**src/rtl/fetch_pc_unit.sv**
```systemverilog
// Fetch PC generator with IF/ID pipeline register.
// Redirect from execute outranks stall, which outranks the fetch-stage prediction.
module fetch_pc_unit #(
   parameter logic [31:0] RESET_PC = 32'h0000_0000,
   parameter int          CNT_W    = 16
) (
   input  logic             iClk,
   input  logic             iRst,
   output logic [31:0]      oPCF,
   input  logic [31:0]      iInstructionF,
   input  logic             iTakeJBF,
   input  logic [31:0]      iJBOffsetF,
   input  logic             iStallF,
   input  logic             iRedirectE,
   input  logic [31:0]      iRedirectPCE,
   output logic [31:0]      oInstrD,
   output logic [31:0]      oPCD,
   output logic [31:0]      oPCPlus4D,
   output logic             oPredTakenD,
   output logic             oValidD,
   output logic [CNT_W-1:0] oRedirectCount
);

   localparam logic [31:0] NOP      = 32'h0000_0013;
   localparam logic [31:0] WORD_MSK = 32'hFFFF_FFFC;

   logic [31:0]      pc_q, pc_d;
   logic [31:0]      pc_plus4;
   logic [31:0]      instr_q, pcd_q, pcp4d_q;
   logic             pred_q, valid_q;
   logic [CNT_W-1:0] cnt_q;

   assign pc_plus4 = pc_q + 32'd4;

   always_comb begin
      pc_d = pc_plus4;
      if (iRedirectE)
         pc_d = iRedirectPCE & WORD_MSK;
      else if (iStallF)
         pc_d = pc_q;
      else if (iTakeJBF)
         pc_d = (pc_q + iJBOffsetF) & WORD_MSK;
   end

   always_ff @(posedge iClk or posedge iRst) begin
      if (iRst) begin
         pc_q    <= RESET_PC;
         instr_q <= NOP;
         pcd_q   <= 32'd0;
         pcp4d_q <= 32'd0;
         pred_q  <= 1'b0;
         valid_q <= 1'b0;
         cnt_q   <= '0;
      end else begin
         pc_q <= pc_d;
         if (iRedirectE) begin
            // flush: PC fields are zeroed so a bubble is always bit-identical
            instr_q <= NOP;
            pcd_q   <= 32'd0;
            pcp4d_q <= 32'd0;
            pred_q  <= 1'b0;
            valid_q <= 1'b0;
            if (cnt_q != {CNT_W{1'b1}})
               cnt_q <= cnt_q + 1'b1;
         end else if (!iStallF) begin
            instr_q <= iInstructionF;
            pcd_q   <= pc_q;
            pcp4d_q <= pc_plus4;
            pred_q  <= iTakeJBF;
            valid_q <= 1'b1;
         end
      end
   end

   assign oPCF           = pc_q;
   assign oInstrD        = instr_q;
   assign oPCD           = pcd_q;
   assign oPCPlus4D      = pcp4d_q;
   assign oPredTakenD    = pred_q;
   assign oValidD        = valid_q;
   assign oRedirectCount = cnt_q;

endmodule

```
**config.mk**
```make
export PLATFORM = asap7
export DESIGN_NAME = fetch_pc_unit
export DESIGN_NICKNAME = d
export VERILOG_FILES = /design/src/rtl/fetch_pc_unit.sv
export SDC_FILE = /design/constraint.sdc
export NUM_CORES = 1
export LEC_CHECK = 0
export BUFFER_PORTS_ARGS = -buffer_cell BUFx2_ASAP7_75t_R
export CORE_AREA = 1 1 21 21.2
export CORNER = WC
export DETAILED_ROUTE_END_ITERATION = 6
export DIE_AREA = 0 0 22 22.2
export HOLD_SLACK_MARGIN = 12.0
export MAX_ROUTING_LAYER = M5
export PLACE_DENSITY = 0.62
export SYNTH_ARGS = -nofsm -noshare
export SYNTH_HDL_FRONTEND = slang
export SYNTH_SLANG_ARGS = --single-unit
export TNS_END_PERCENT = 50
```
**constraint.sdc**
```tcl
# times in ps, capacitances in fF
create_clock -name iClk -period 1240 [get_ports iClk]
set_input_delay 248 -clock iClk [delete_from_list [all_inputs] [get_ports iClk]]
set_output_delay 248 -clock iClk [all_outputs]
set_load 2 [all_outputs]
```
==> results by stage, run 1 <==
Layout:
- The library cell used most frequently in the layout, excluding fill and tap cells, is BUFx2_ASAP7_75t_R.
- The area growth from synthesis to final layout is 17.7%.
- The utilization after layout is 43.1%.
- The area taken by multi-input logic gates is 76.8 um2.
- The fraction of layout cells with a size suffix above 1 is 44.2%.
- In the final design database the tool counted 1530 nets.
- In the layout the commonest cells are BUFx2_ASAP7_75t_R, INVx1_ASAP7_75t_R, DFFASRHQNx1_ASAP7_75t_R, TIEHIx1_ASAP7_75t_R, AND2x2_ASAP7_75t_R.
- The final-layout fill cell count is 2141.
- The sequential cell area in the final layout is 53.5 um2.
- The number of antenna diodes in the final layout is 0.

Yosys:
- The synthesized cell area is 146 um2.
- In this run, synthesis produced a sequential element count of 141.
- A synthesized cell averages 0.129 um2.
- The register area share after synthesis is 36.7%.
- Counting every instance in the synthesized netlist gives 1128.
- The number of warnings reported in the yosys synthesis log is 1.
- The most used flip-flop cell after synthesis is DFFASRHQNx1_ASAP7_75t_R.
- The fraction of synthesis flops using an asynchronous set or reset pin is 100%.
- The count of different cell masters after synthesis is 40.

CTS:
- Gates resized during post-CTS repair numbered 0.
- Buffers added to address setup during post-CTS repair amount to 0.
- The H-tree was split into 4 levels.
- The number of buffers added by the clock tree synthesis step is 17.
- The TritonCTS clock tree is built.
- The clock transition time at the flip-flop clock pins of the worst setup and hold paths is 24 ps.
- The number of clock sinks seen by CTS is 141.
- The later pin in the worst-skew pair is clocked with a latency of 139 ps.
- No sink is reached through more buffers than the 2 on the longest clock path.
- The number of buffers added to fix hold violations after cts is 0.
- Clock tree synthesis selected as its root buffer the cell BUFx4_ASAP7_75t_R.

Setup path:
- STA classifies the critical path endpoint as a register.
- For the worst setup path, the data required time is 1340 ps.
- In this run the worst path has a maximum fanout of 8.
- The data arrival time of the worst path is 898 ps.
- Measured in cells, the most critical reg-to-reg path has a length of 9.
- The category of the most critical setup path is reg -> reg.
- Across all register-to-register paths, the minimum setup slack is 442 ps.
- The worst setup path is launched from a register.

Floorplanning:
- The die height is 22.2 um.
- The die is 22 um wide.
- The initial utilization of the core area, before any placement, comes to 36.6%.
- After floorplanning, the core was divided into 74 placement rows.
- The die covers 488 um2.
- The area of the placeable core is 398 um2.
- During I/O placement, the number of pins put on the boundary was 247.

Timing:
- The total negative setup slack is 0 ps.
- The number of failing hold endpoints at the final stage is 0.
- The timing-limited maximum frequency is 1250 MHz.
- The time the worst path needs with I/O delays and setup is 798 ps.
- The post-route fraction of the period consumed by the critical path is 64.4%.
- The setup skew after layout is 17.2 ps.
- The final worst-path setup slack is 442 ps.
- Setup repair after global routing left no endpoint under its margin.
- The worst hold margin is 82.0 ps.
- The slew of the pin with the lowest slew margin is 230 ps.
- Setup violations remaining at the end of the flow were counted as 0.
- Headroom to the max-slew limit came out at 28.2%.
- The final number of max-transition violations is 0.

Job:
- Across the run, the number of max-cap violations was 0.

Global routing:
- The via count of the first global-routing pass is 10250.
- The global-route total usage across every layer is 12.4%.
- Entering global routing, the biggest net connects 71 pins.
- Global routing finished with a remaining overflow of 0.
- The first global-routing pass estimated 5700 um of wire.

Route:
- The first routing iteration left 186 violations.
- The detail route stage leaves a number of antenna-violating nets equal to 0.
- The per-cell routed wire length is 2.42 um.
- For this run, design rule violations remaining after detail routing come to 0.
- Before antenna repair, the detailed router went through 4 iterations.
- Dividing the detail-routed via count by the number of cells gives 7.04.
- The routed design has 3840 um of wire.
- The routed layout has 11193 vias.

Place:
- The count of buffers inserted at the top-level ports is 240.
- The congestion estimate from routability-driven global placement came to 0.617.
- OpenSTA, run right after detailed placement, puts the worst setup slack at 445 ps.
- The HPWL reported at the end of detailed placement is 2880 um.

Power and ir drop:
- For this design the ratio of total power to cell area is 2060 nW/um2.
- VDD sags by at most 0.000812 V.
- The standby leakage power is 1730 nW.
- The total chip power is 0.000353 W.

Min path:
- The class of the tightest hold or removal check is reg -> reg.
- Counting instances, the worst hold path has a depth of 1.

Outcome:
- The flow ran to the end, and the final reports show no timing, DRC or antenna violations.
[routing by layer]
layer,track usage [%],vias to the layer above,wire length (um)
M1,-,4135,-
M2,21.8,6280,1530
M3,18.2,621,1770
M4,3.14,157,341
M5,3.67,0,204
M6,-,0,0
M7,-,-,0
[report_power, final]
group	switching, W	internal, W
Clock	0.0000455	0.0000555
Combinational	0.0000682	0.0000731
Sequential	0.0000140	0.0000952
Total	0.000128	0.000224
[logic make-up (layout without fill, tap and decap cells)]
logic type / after synthesis / count (layout) / share of synthesized area [%]
and+or+nand+nor: 348 / 348 / 21.7
other: 2 / 143 / 0.0601
buffers and inverters: 273 / 446 / 10.5
xor gates and xnor gates: 80 / 80 / 8.82
DFF: 141 / 141 / 36.7
AOI/OAI and AO/OA: 271 / 271 / 21.0
adders and majority gates: 13 / 13 / 1.17
[flip-flops by register name, summed over array words and instances (netlist names)]
register,flops
oRedirectCount,16
oPCPlus4D,30
oInstrD,32
oPCD,31
oValidD,1
oPredTakenD,1
oPCF,30
[final cells by class]
| type | count | share of cell area (%) |
|---|---|---|
| clock inverter | 12 | 0.612 |
| tap | 148 | 2.52 |
| sequential | 141 | 31.2 |
| timing repair buffer | 249 | 10.7 |
| multi-input combinational | 712 | 44.8 |
| tie | 143 | 3.65 |
| clock buffer | 20 | 2.29 |
| inverter | 165 | 4.27 |
[synth_stat cells (4+ instances only)]
library cell / instances / area, um2
AND2x2_ASAP7_75t_R: 135 / 11.8
AND3x1_ASAP7_75t_R: 26 / 2.27
AO21x1_ASAP7_75t_R: 92 / 8.05
AO221x1_ASAP7_75t_R: 11 / 1.60
AO22x1_ASAP7_75t_R: 13 / 1.71
AO31x2_ASAP7_75t_R: 4 / 0.933
AO32x1_ASAP7_75t_R: 16 / 1.87
AOI21x1_ASAP7_75t_R: 11 / 1.28
AOI22x1_ASAP7_75t_R: 5 / 0.729
BUFx2_ASAP7_75t_R: 104 / 7.58
DFFASRHQNx1_ASAP7_75t_R: 141 / 53.5
INVx1_ASAP7_75t_R: 165 / 7.22
MAJx2_ASAP7_75t_R: 13 / 1.71
NAND2x1_ASAP7_75t_R: 73 / 6.39
NAND3x1_ASAP7_75t_R: 5 / 0.802
NOR2x1_ASAP7_75t_R: 17 / 1.49
NOR3x1_ASAP7_75t_R: 5 / 0.802
OA211x2_ASAP7_75t_R: 55 / 6.42
OA21x2_ASAP7_75t_R: 27 / 2.76
OA31x2_ASAP7_75t_R: 4 / 0.875
OAI21x1_ASAP7_75t_R: 21 / 2.45
OAI22x1_ASAP7_75t_R: 5 / 0.729
OR2x2_ASAP7_75t_R: 32 / 2.80
OR3x1_ASAP7_75t_R: 30 / 2.62
OR4x1_ASAP7_75t_R: 14 / 1.43
OR5x1_ASAP7_75t_R: 7 / 0.816
XNOR2x2_ASAP7_75t_R: 67 / 10.7
XOR2x2_ASAP7_75t_R: 12 / 1.92
[stage by stage]
| step | area [um2] | cells |
|---|---|---|
| floorplan | 152 | 1269 |
| global placement | 166 | 1558 |
| detailed placement | 166 | 1558 |
| CTS | 171 | 1590 |
| global route | 171 | 1590 |
| finish | 171 | 1590 |
[final timing paths]
| check | to | startpoint |
|---|---|---|
| min in group asynchronous | oInstrD[3] | iRst |
| worst min register to register | oPCPlus4D[17] | oPCPlus4D[17] |
| worst max-delay path | oPCF[22] | oPCF[5] |
| max in group asynchronous | oPCD[17] | iRst |
| worst max register to register | oPCF[22] | oPCF[5] |
| worst min-delay path | oPCPlus4D[17] | oPCPlus4D[17] |
[critical path, stage by stage (launching register included)]
cell and delay (ps):
DFFASRHQNx1_ASAP7_75t_R 135, OR5x1_ASAP7_75t_R 120, OR3x1_ASAP7_75t_R 96, OR3x1_ASAP7_75t_R 75, OR5x1_ASAP7_75t_R 93, OR3x1_ASAP7_75t_R 73
OR2x2_ASAP7_75t_R 55, OAI21x1_ASAP7_75t_R 20, AND3x1_ASAP7_75t_R 51, OA31x2_ASAP7_75t_R 45
Power figures use the tool's default switching activity.
==> run 2, diff against run 1 <==
Clock period 1240 ps to 753 ps, I/O delays scaled along.
==> run 2 against run 1 <==
Effect of this change: final cell count up 1.1%; first-iteration DRC count grew 63%; fmax rose by 17%; design area increased by 0.94%; sequential power grew 62%; critical path type unchanged; non-clock buffer count grew 17; critical path depth is 2 higher; combinational power is 68% higher; largest power group unchanged; wire length rose by 1.5%; flip-flop and latch count unchanged.
==> results by stage, run 2 (synthesis results as in run 1) <==
Outcome:
- The run finished with clean final reports.

Floorplanning:
- Once the floorplan was initialized, standard cells occupied 36.6% of the core.
- The I/O pin total is 247.
- The floorplan step defined a die boundary enclosing 488 um2.
- Measured along the y axis, the die boundary spans 22.2 um.
- The area of the placeable core is 398 um2.
- The initialized floorplan defines 74 standard-cell rows.
- In this run the horizontal extent of the chip is 22 um.

Route:
- The detail-routed via count per cell is 6.94.
- The first detailed-routing pass took 4 iterations.
- The number of violations reported at the end of detailed-routing iteration 0 is 304.
- Once detail routing completed, the nets flagged for antenna violations numbered 0.
- The total wire length after detailed routing is 3900 um.
- The per-cell routed wire length is 2.43 um.
- The via count is 11148.
- In the routed design, unresolved DRC markers number 0.

Timing:
- The worst pin sits at a relative slew slack of 33.6%.
- For the final database, setup skew stands at 8.27 ps.
- After layout, the worst path uses 90.7% of the clock period.
- Derived from the worst setup path, the maximum achievable clock frequency is 1460 MHz.
- At the pin with the least slew margin, the transition time is 213 ps.
- The smallest clock period supported by the final layout is computed as 683 ps.
- Setup violations remaining at the end of the flow were counted as 0.
- The number of failing hold endpoints at the final stage is 0.
- Setup repair after global routing left no endpoint under its margin.
- Adding up every negative setup slack in the final design gives 0 ps.
- The final number of max-transition violations is 0.

Setup path:
- The category of the worst setup path capture point is a register.
- Data on the critical path is required at its endpoint by 851 ps.
- On the worst path, the slowest cell contributes a delay of 96 ps.
- The nature of the critical path startpoint is a register.
- Data on the critical path arrives at its endpoint at 781 ps.
- The slowest cell on the critical path is DFFASRHQNx1_ASAP7_75t_R.
- The peak fanout along the critical path is 7.
- The category of the most critical setup path is reg -> reg.
- The critical path goes through OR5x1 > OR3x1 > BUFx2 > NOR3x1 > NAND2x1 > OR4x1 > OR2x2 > OA21x2 > AOI21x1 > XNOR2x2 > AO21x1.

Layout:
- The net count of the finished layout is 1547.
- In the final layout, the multi-input gates occupy 76.8 um2.
- Counting the fill cells in the layout gives 2179.
- Measured on the finished design, the core utilization comes to 43.5%.
- Across the whole layout, storage elements account for 53.5 um2.
- The register with the most flip-flops in the layout has 32 of them.
- The area growth from synthesis to final layout is 18.8%.
- The post-route netlist has 44.8% of its cells at a drive strength greater than 1.
- In the layout the commonest cells are BUFx2_ASAP7_75t_R, INVx1_ASAP7_75t_R, DFFASRHQNx1_ASAP7_75t_R, TIEHIx1_ASAP7_75t_R, AND2x2_ASAP7_75t_R.
- The most common cell after layout, fill and taps aside is BUFx2_ASAP7_75t_R.
- The post-route non-filler standard cell count is 1607.
- The total inserted antenna cells is 0.

CTS:
- The number of clock sinks seen by CTS is 141.
- Clock-pin slew was measured on the worst setup and hold paths at 24 ps.
- Buffers inserted to repair hold after CTS numbered 0.
- The root buffer cell chosen for the clock tree is BUFx4_ASAP7_75t_R.
- In this run, CTS created clock tree buffers numbering 17.
- The number of buffers added for setup after CTS is 0.
- The clock passes through at most 2 buffers.
- The clock latency of the later-clocked register in the worst-skew pair is 131 ps.
- The TritonCTS clock tree is built.
- The maximum level of the CTS H-tree is 4.
- In this run, post-CTS repair resized a total of 0 instances.

Min path:
- The worst hold path belongs to the class in -> reg.

Power and ir drop:
- The share of total power consumed by net switching is 35.9%.
- The total net switching power is 0.000212 W.
- Summed over all cells, the static leakage comes to 1750 nW.
- The power density over the cells is 3410 nW/um2.
- The internal portion of total power is 0.000377 W.
- The fraction of power consumed by combinational cells is 40.6%.
- The completed layout was analyzed and its total power is 0.000590 W.
- The part of the total power dissipated in the clock network is 29.3%.
- Sequential cells account for 30.1% of the total power.
- The maximum VDD drop is 0.00139 V.

Place:
- After detailed placement, the design holds a cell count of 1575.
- The HPWL reported at the end of detailed placement is 2970 um.
- The congestion estimate from routability-driven global placement came to 0.625.
- The count of buffers inserted at the top-level ports is 240.

Global routing:
- The global-route total usage across every layer is 12.6%.
- The remaining global-route overflow is 0.
- The global-route wire length before repair is 5790 um.
- The via count of the first global-routing pass is 10291.
- Entering global routing, the biggest net connects 67 pins.

Job:
- Max-cap violations in this run came to 0.
run 2: changes by cell type in the layout (fill, tap and decap cells not counted), sizes merged:
cell / before / now
BUF: 269 / 288
INV: 177 / 175
run 2: area by class of cell:
| type | instances | area share (%) |
|---|---|---|
| Clock buffer | 22 | 2.46 |
| Tap cell | 148 | 2.49 |
| Sequential cell | 141 | 30.9 |
| Tie cell | 143 | 3.61 |
| Multi-Input combinational cell | 712 | 44.4 |
| Clock inverter | 10 | 0.539 |
| Inverter | 165 | 4.24 |
| Timing Repair Buffer | 266 | 11.4 |
run 2: stage by stage:
stage / instance area, um2 / setup WS (ps) / hold slack (ps)
2_1_floorplan: 152 / 37.9 / 79.5
5_1_grt: 173 / 48.7 / 38.8
3_3_place_gp: 168 / 77.6 / 83.4
3_5_place_dp: 168 / 75.5 / 84.4
4_1_cts: 173 / 72.5 / 43.1
6_report: 173 / 69.7 / 49.3
run 2: power groups by stage:
stage	sequential [W]	clock (W)	combinational (W)
final	0.000178	0.000173	0.000240
after global routing	0.000179	0.000183	0.000252
after CTS	0.000178	0.000177	0.000241
after detailed placement	0.000180	0	0.000240
after global placement	0.000180	0	0.000239
after floorplan	0.000176	0	0.000193
run 2: metal layers:
metal,wire length [um],up-vias,track usage [%]
M6,0,0,-
M4,355,151,3.14
M1,-,4169,-
M5,172,0,3.43
M7,0,-,-
M3,1830,614,19.0
M2,1540,6214,21.9
run 2: worst paths after layout:
check                           startpoint       endpoint  slack [ps]  cells past startpoint
max                                oPCF[6]       oPCF[30]          70                     11
min reg2reg                  oPCPlus4D[17]  oPCPlus4D[17]          83                      1
min in group asynchronous             iRst     oInstrD[3]          54                      2
max reg2reg                        oPCF[6]       oPCF[30]          70                     11
min                        iRedirectPCE[5]        oPCF[5]          49                      2
max in group asynchronous             iRst       oPCD[28]         485                      3
run 2: worst max-delay path, delay by kind of cell, from the launching register on:
kind | cells | cell delay, ps
buf+inv | 1 | 52
flops | 1 | 96
compound gates | 3 | 86
xor+xnor | 1 | 42
simple gates | 6 | 370
==> run 3, diff against run 2 <==
Settings changed: CORE_AREA 1 1 21 21.2 to 1.5 1.5 21.5 21.7, DIE_AREA 0 0 22 22.2 to 0 0 23 23.2, PLACE_DENSITY 0.62 to 0.64.
Clock period 753 ps to 600 ps, I/O delays scaled along.
==> run 3 against run 2 <==
Effect of this change: the flow now finishes with violations (negative setup slack); global-route usage decreased by 0.99 points; first-iteration DRC count fell by 26%; via count is 4.8% higher.
==> results by stage, run 3 (synthesis results as in run 1) <==
Floorplanning:
- For this configuration, the core starts out at a cell density of 36.5%.
- The die height is 23.2 um.
- The floorplan die width is 23 um.
- The I/O pin total is 247.
- The die footprint is 534 um2.
- The area of the placeable core is 399 um2.
- The site row count is 74.

Route:
- The via count is 11682.
- The total wire length after detailed routing is 4000 um.
- The detail-routed via count per cell is 6.73.
- In this run, the number of DRC markers left after iteration 0 of detailed routing was 224.
- The per-cell routed wire length is 2.31 um.
- The routed design uses 359 um of M4 wire.
- In this run the remaining antenna-violating nets after routing total 0.
- The first detailed-routing pass ran for 4 iterations.
- After detailed routing, the wire length on M2 is 1570 um.
- The final routed DRC violation total is 0.
- The routed length on M3 is 1850 um.

Global routing:
- The global-route wire length before repair is 5930 um.
- Global routing used 11.6% of the available tracks across all layers.
- The pin count of the biggest net entering global routing is 77.
- For this run the aggregate overflow at the end of global routing stands at 0.
- The via count of the first global-routing pass is 10697.

Timing:
- The number of failing hold endpoints at the final stage is 0.
- The final number of max-transition violations is 0.
- The final critical path takes up 104% of the cycle.
- The final worst-path setup slack is -25.8 ps.
- The worst pin sits at a relative slew slack of 31.7%.
- For the finished layout, the period the worst path requires is 626 ps.
- Setup violations remaining at the end of the flow were counted as 9.
- For this run, the top clock speed supported by timing is 1600 MHz.
- The slew of the pin with the lowest slew margin is 218 ps.
- Setup repair after global routing could not meet its margin everywhere.
- On the final layout, the worst clock skew is 8.01 ps.

Layout:
- The fraction of layout cells with a size suffix above 1 is 49.7%.
- The repair_antennas step left the layout with diodes totalling 0.
- In the layout the commonest cells are BUFx2_ASAP7_75t_R, INVx1_ASAP7_75t_R, DFFASRHQNx1_ASAP7_75t_R, TIEHIx1_ASAP7_75t_R, AND2x2_ASAP7_75t_R.
- The library cell used most frequently in the layout, excluding fill and tap cells, is BUFx2_ASAP7_75t_R.
- The number of flip-flops in the largest register is 32.
- The final design instance area without fill is 183 um2.
- The net count of the finished layout is 1676.
- The area growth from synthesis to final layout is 25.8%.
- The post-route non-filler standard cell count is 1735.
- The final-layout fill cell count is 2122.

Setup path:
- Tracing the worst setup path back leads to its startpoint at oPCF[6].
- The critical path is of the reg -> reg type.
- For the worst flop-to-flop path, the logic depth is 9.
- The peak fanout along the critical path is 5.
- The startpoint identified for the worst register-to-register timing path is oPCF[6].
- For the worst setup path, the data arrival time is 724 ps.
- The endpoint identified for the worst register-to-register timing path is oPCF[22].
- The data required time at the worst endpoint is 698 ps.
- The reg2reg setup slack is -26 ps.
- The nature of the critical path startpoint is a register.
- Following the worst setup path forward leads to its endpoint at oPCF[22].
- The category of the worst setup path capture point is a register.

Outcome:
- The run finished, with violations left.
- The final reports fail on negative setup slack.

Power and ir drop:
- The share of total power consumed by net switching is 34.7%.
- In this run the power density over the cells is 4220 nW/um2.
- The part of the total power dissipated in the clock network is 28.4%.
- The total net switching power is 0.000268 W.
- The standby leakage power is 1920 nW.
- IR analysis of the VDD net gives a maximum drop of 0.00155 V.
- The power share of the sequential group is 28.2%.
- The internal portion of total power is 0.000502 W.
- The fraction of power consumed by combinational cells is 43.4%.

Place:
- The count of buffers inserted at the top-level ports is 240.
- The routability-driven placement congestion ratio is 0.630.
- The HPWL reported at the end of detailed placement is 3150 um.
- The placed cell area is 177 um2.
- The number of cells after detailed placement is 1692.
- The worst setup slack after placement is -35.4 ps.

CTS:
- The number of buffers added by the clock tree synthesis step is 17.
- The clock net in this run drives a total of 141 sinks.
- Clock-pin slew was measured on the worst setup and hold paths at 24 ps.
- The root buffer cell is BUFx4_ASAP7_75t_R.
- The TritonCTS clock tree is built.
- The clock passes through at most 2 buffers.
- The maximum level of the CTS H-tree is 4.
- The later pin in the worst-skew pair is clocked with a latency of 130 ps.

Job:
- The count of max-cap constraint violations is 0.

Min path:
- The min-delay analysis places its worst path in the category in -> reg.
run 3: cell types whose count changed in the layout (fill, tap and decap cells not counted), sizes merged:
cell | before | now
BUF | 288 | 420
INV | 175 | 171
run 3: metal layers:
| metal | vias to the layer above | global-route usage, % | part of all wire [%] |
|---|---|---|---|
| M5 | 0 | 3.41 | 5.6 |
| M1 | 4426 | - | - |
| M4 | 149 | 3.09 | 9.0 |
| M6 | 0 | - | 0 |
| M7 | - | - | 0 |
| M2 | 6433 | 20.0 | 39 |
| M3 | 674 | 17.3 | 46 |
run 3: cell type report:
cell class	instances	area (um2)	area share [%]
clock buffers	25	4.71	2.57
flip-flops and latches	141	53.5	29.2
repair buffers	395	29.4	16.0
well taps	148	4.32	2.36
inverters	165	7.38	4.03
tie cells	143	6.25	3.41
multi-input cells	712	77.1	42.1
clock inverters	6	0.554	0.302
run 3: worst min-delay path by stage:
stage	start	endpoint	slack, ps	cells past startpoint
global placement	oPCPlus4D[26]	oPCPlus4D[26]	83	1
floorplan	oPCPlus4D[25]	oPCPlus4D[25]	79	1
finish	iRedirectPCE[11]	oPCF[11]	30	2
CTS	iRedirectPCE[5]	oPCF[5]	15	2
global route	iRedirectPCE[11]	oPCF[11]	17	2
detailed placement	oPCPlus4D[24]	oPCPlus4D[24]	84	1
run 3: power by group through the flow:
stage	clock network [W]	registers, W	logic, W
2_1_floorplan	0	0.000220	0.000242
3_3_place_gp	0	0.000221	0.000330
3_5_place_dp	0	0.000221	0.000332
4_1_cts	0.000223	0.000218	0.000334
5_1_grt	0.000231	0.000220	0.000353
6_report	0.000219	0.000218	0.000335
run 3: worst max-delay path, stage by stage (launching register included):
cell,delay (ps)
DFFASRHQNx1_ASAP7_75t_R,94
OR5x1_ASAP7_75t_R,87
OR3x1_ASAP7_75t_R,60
OR3x1_ASAP7_75t_R,52
OR5x1_ASAP7_75t_R,76
OR3x1_ASAP7_75t_R,68
OR2x2_ASAP7_75t_R,47
OAI21x1_ASAP7_75t_R,18
AND3x1_ASAP7_75t_R,47
OA31x2_ASAP7_75t_R,44
run 3: repair_timing:
item,CTS,global route
pin swaps,13,11
endpoints found under the hold margin,0,1
setup buffers,1,10
setup endpoints to repair,15,21
hold buffers,0,1
gates cloned,0,0
gates resized for setup,6,5
run 3: through the flow:
stage,hold WS (ps),power (W),util [%],TNS [ps]
floorplan,79.5,0.000463,-,-758
global placement,83.1,0.000551,44.2,-202
detailed placement,83.5,0.000553,44.2,-239
CTS,14.7,0.000775,45.6,-106
global route,17.2,0.000803,45.9,-270
finish,30.1,0.000772,45.9,-101
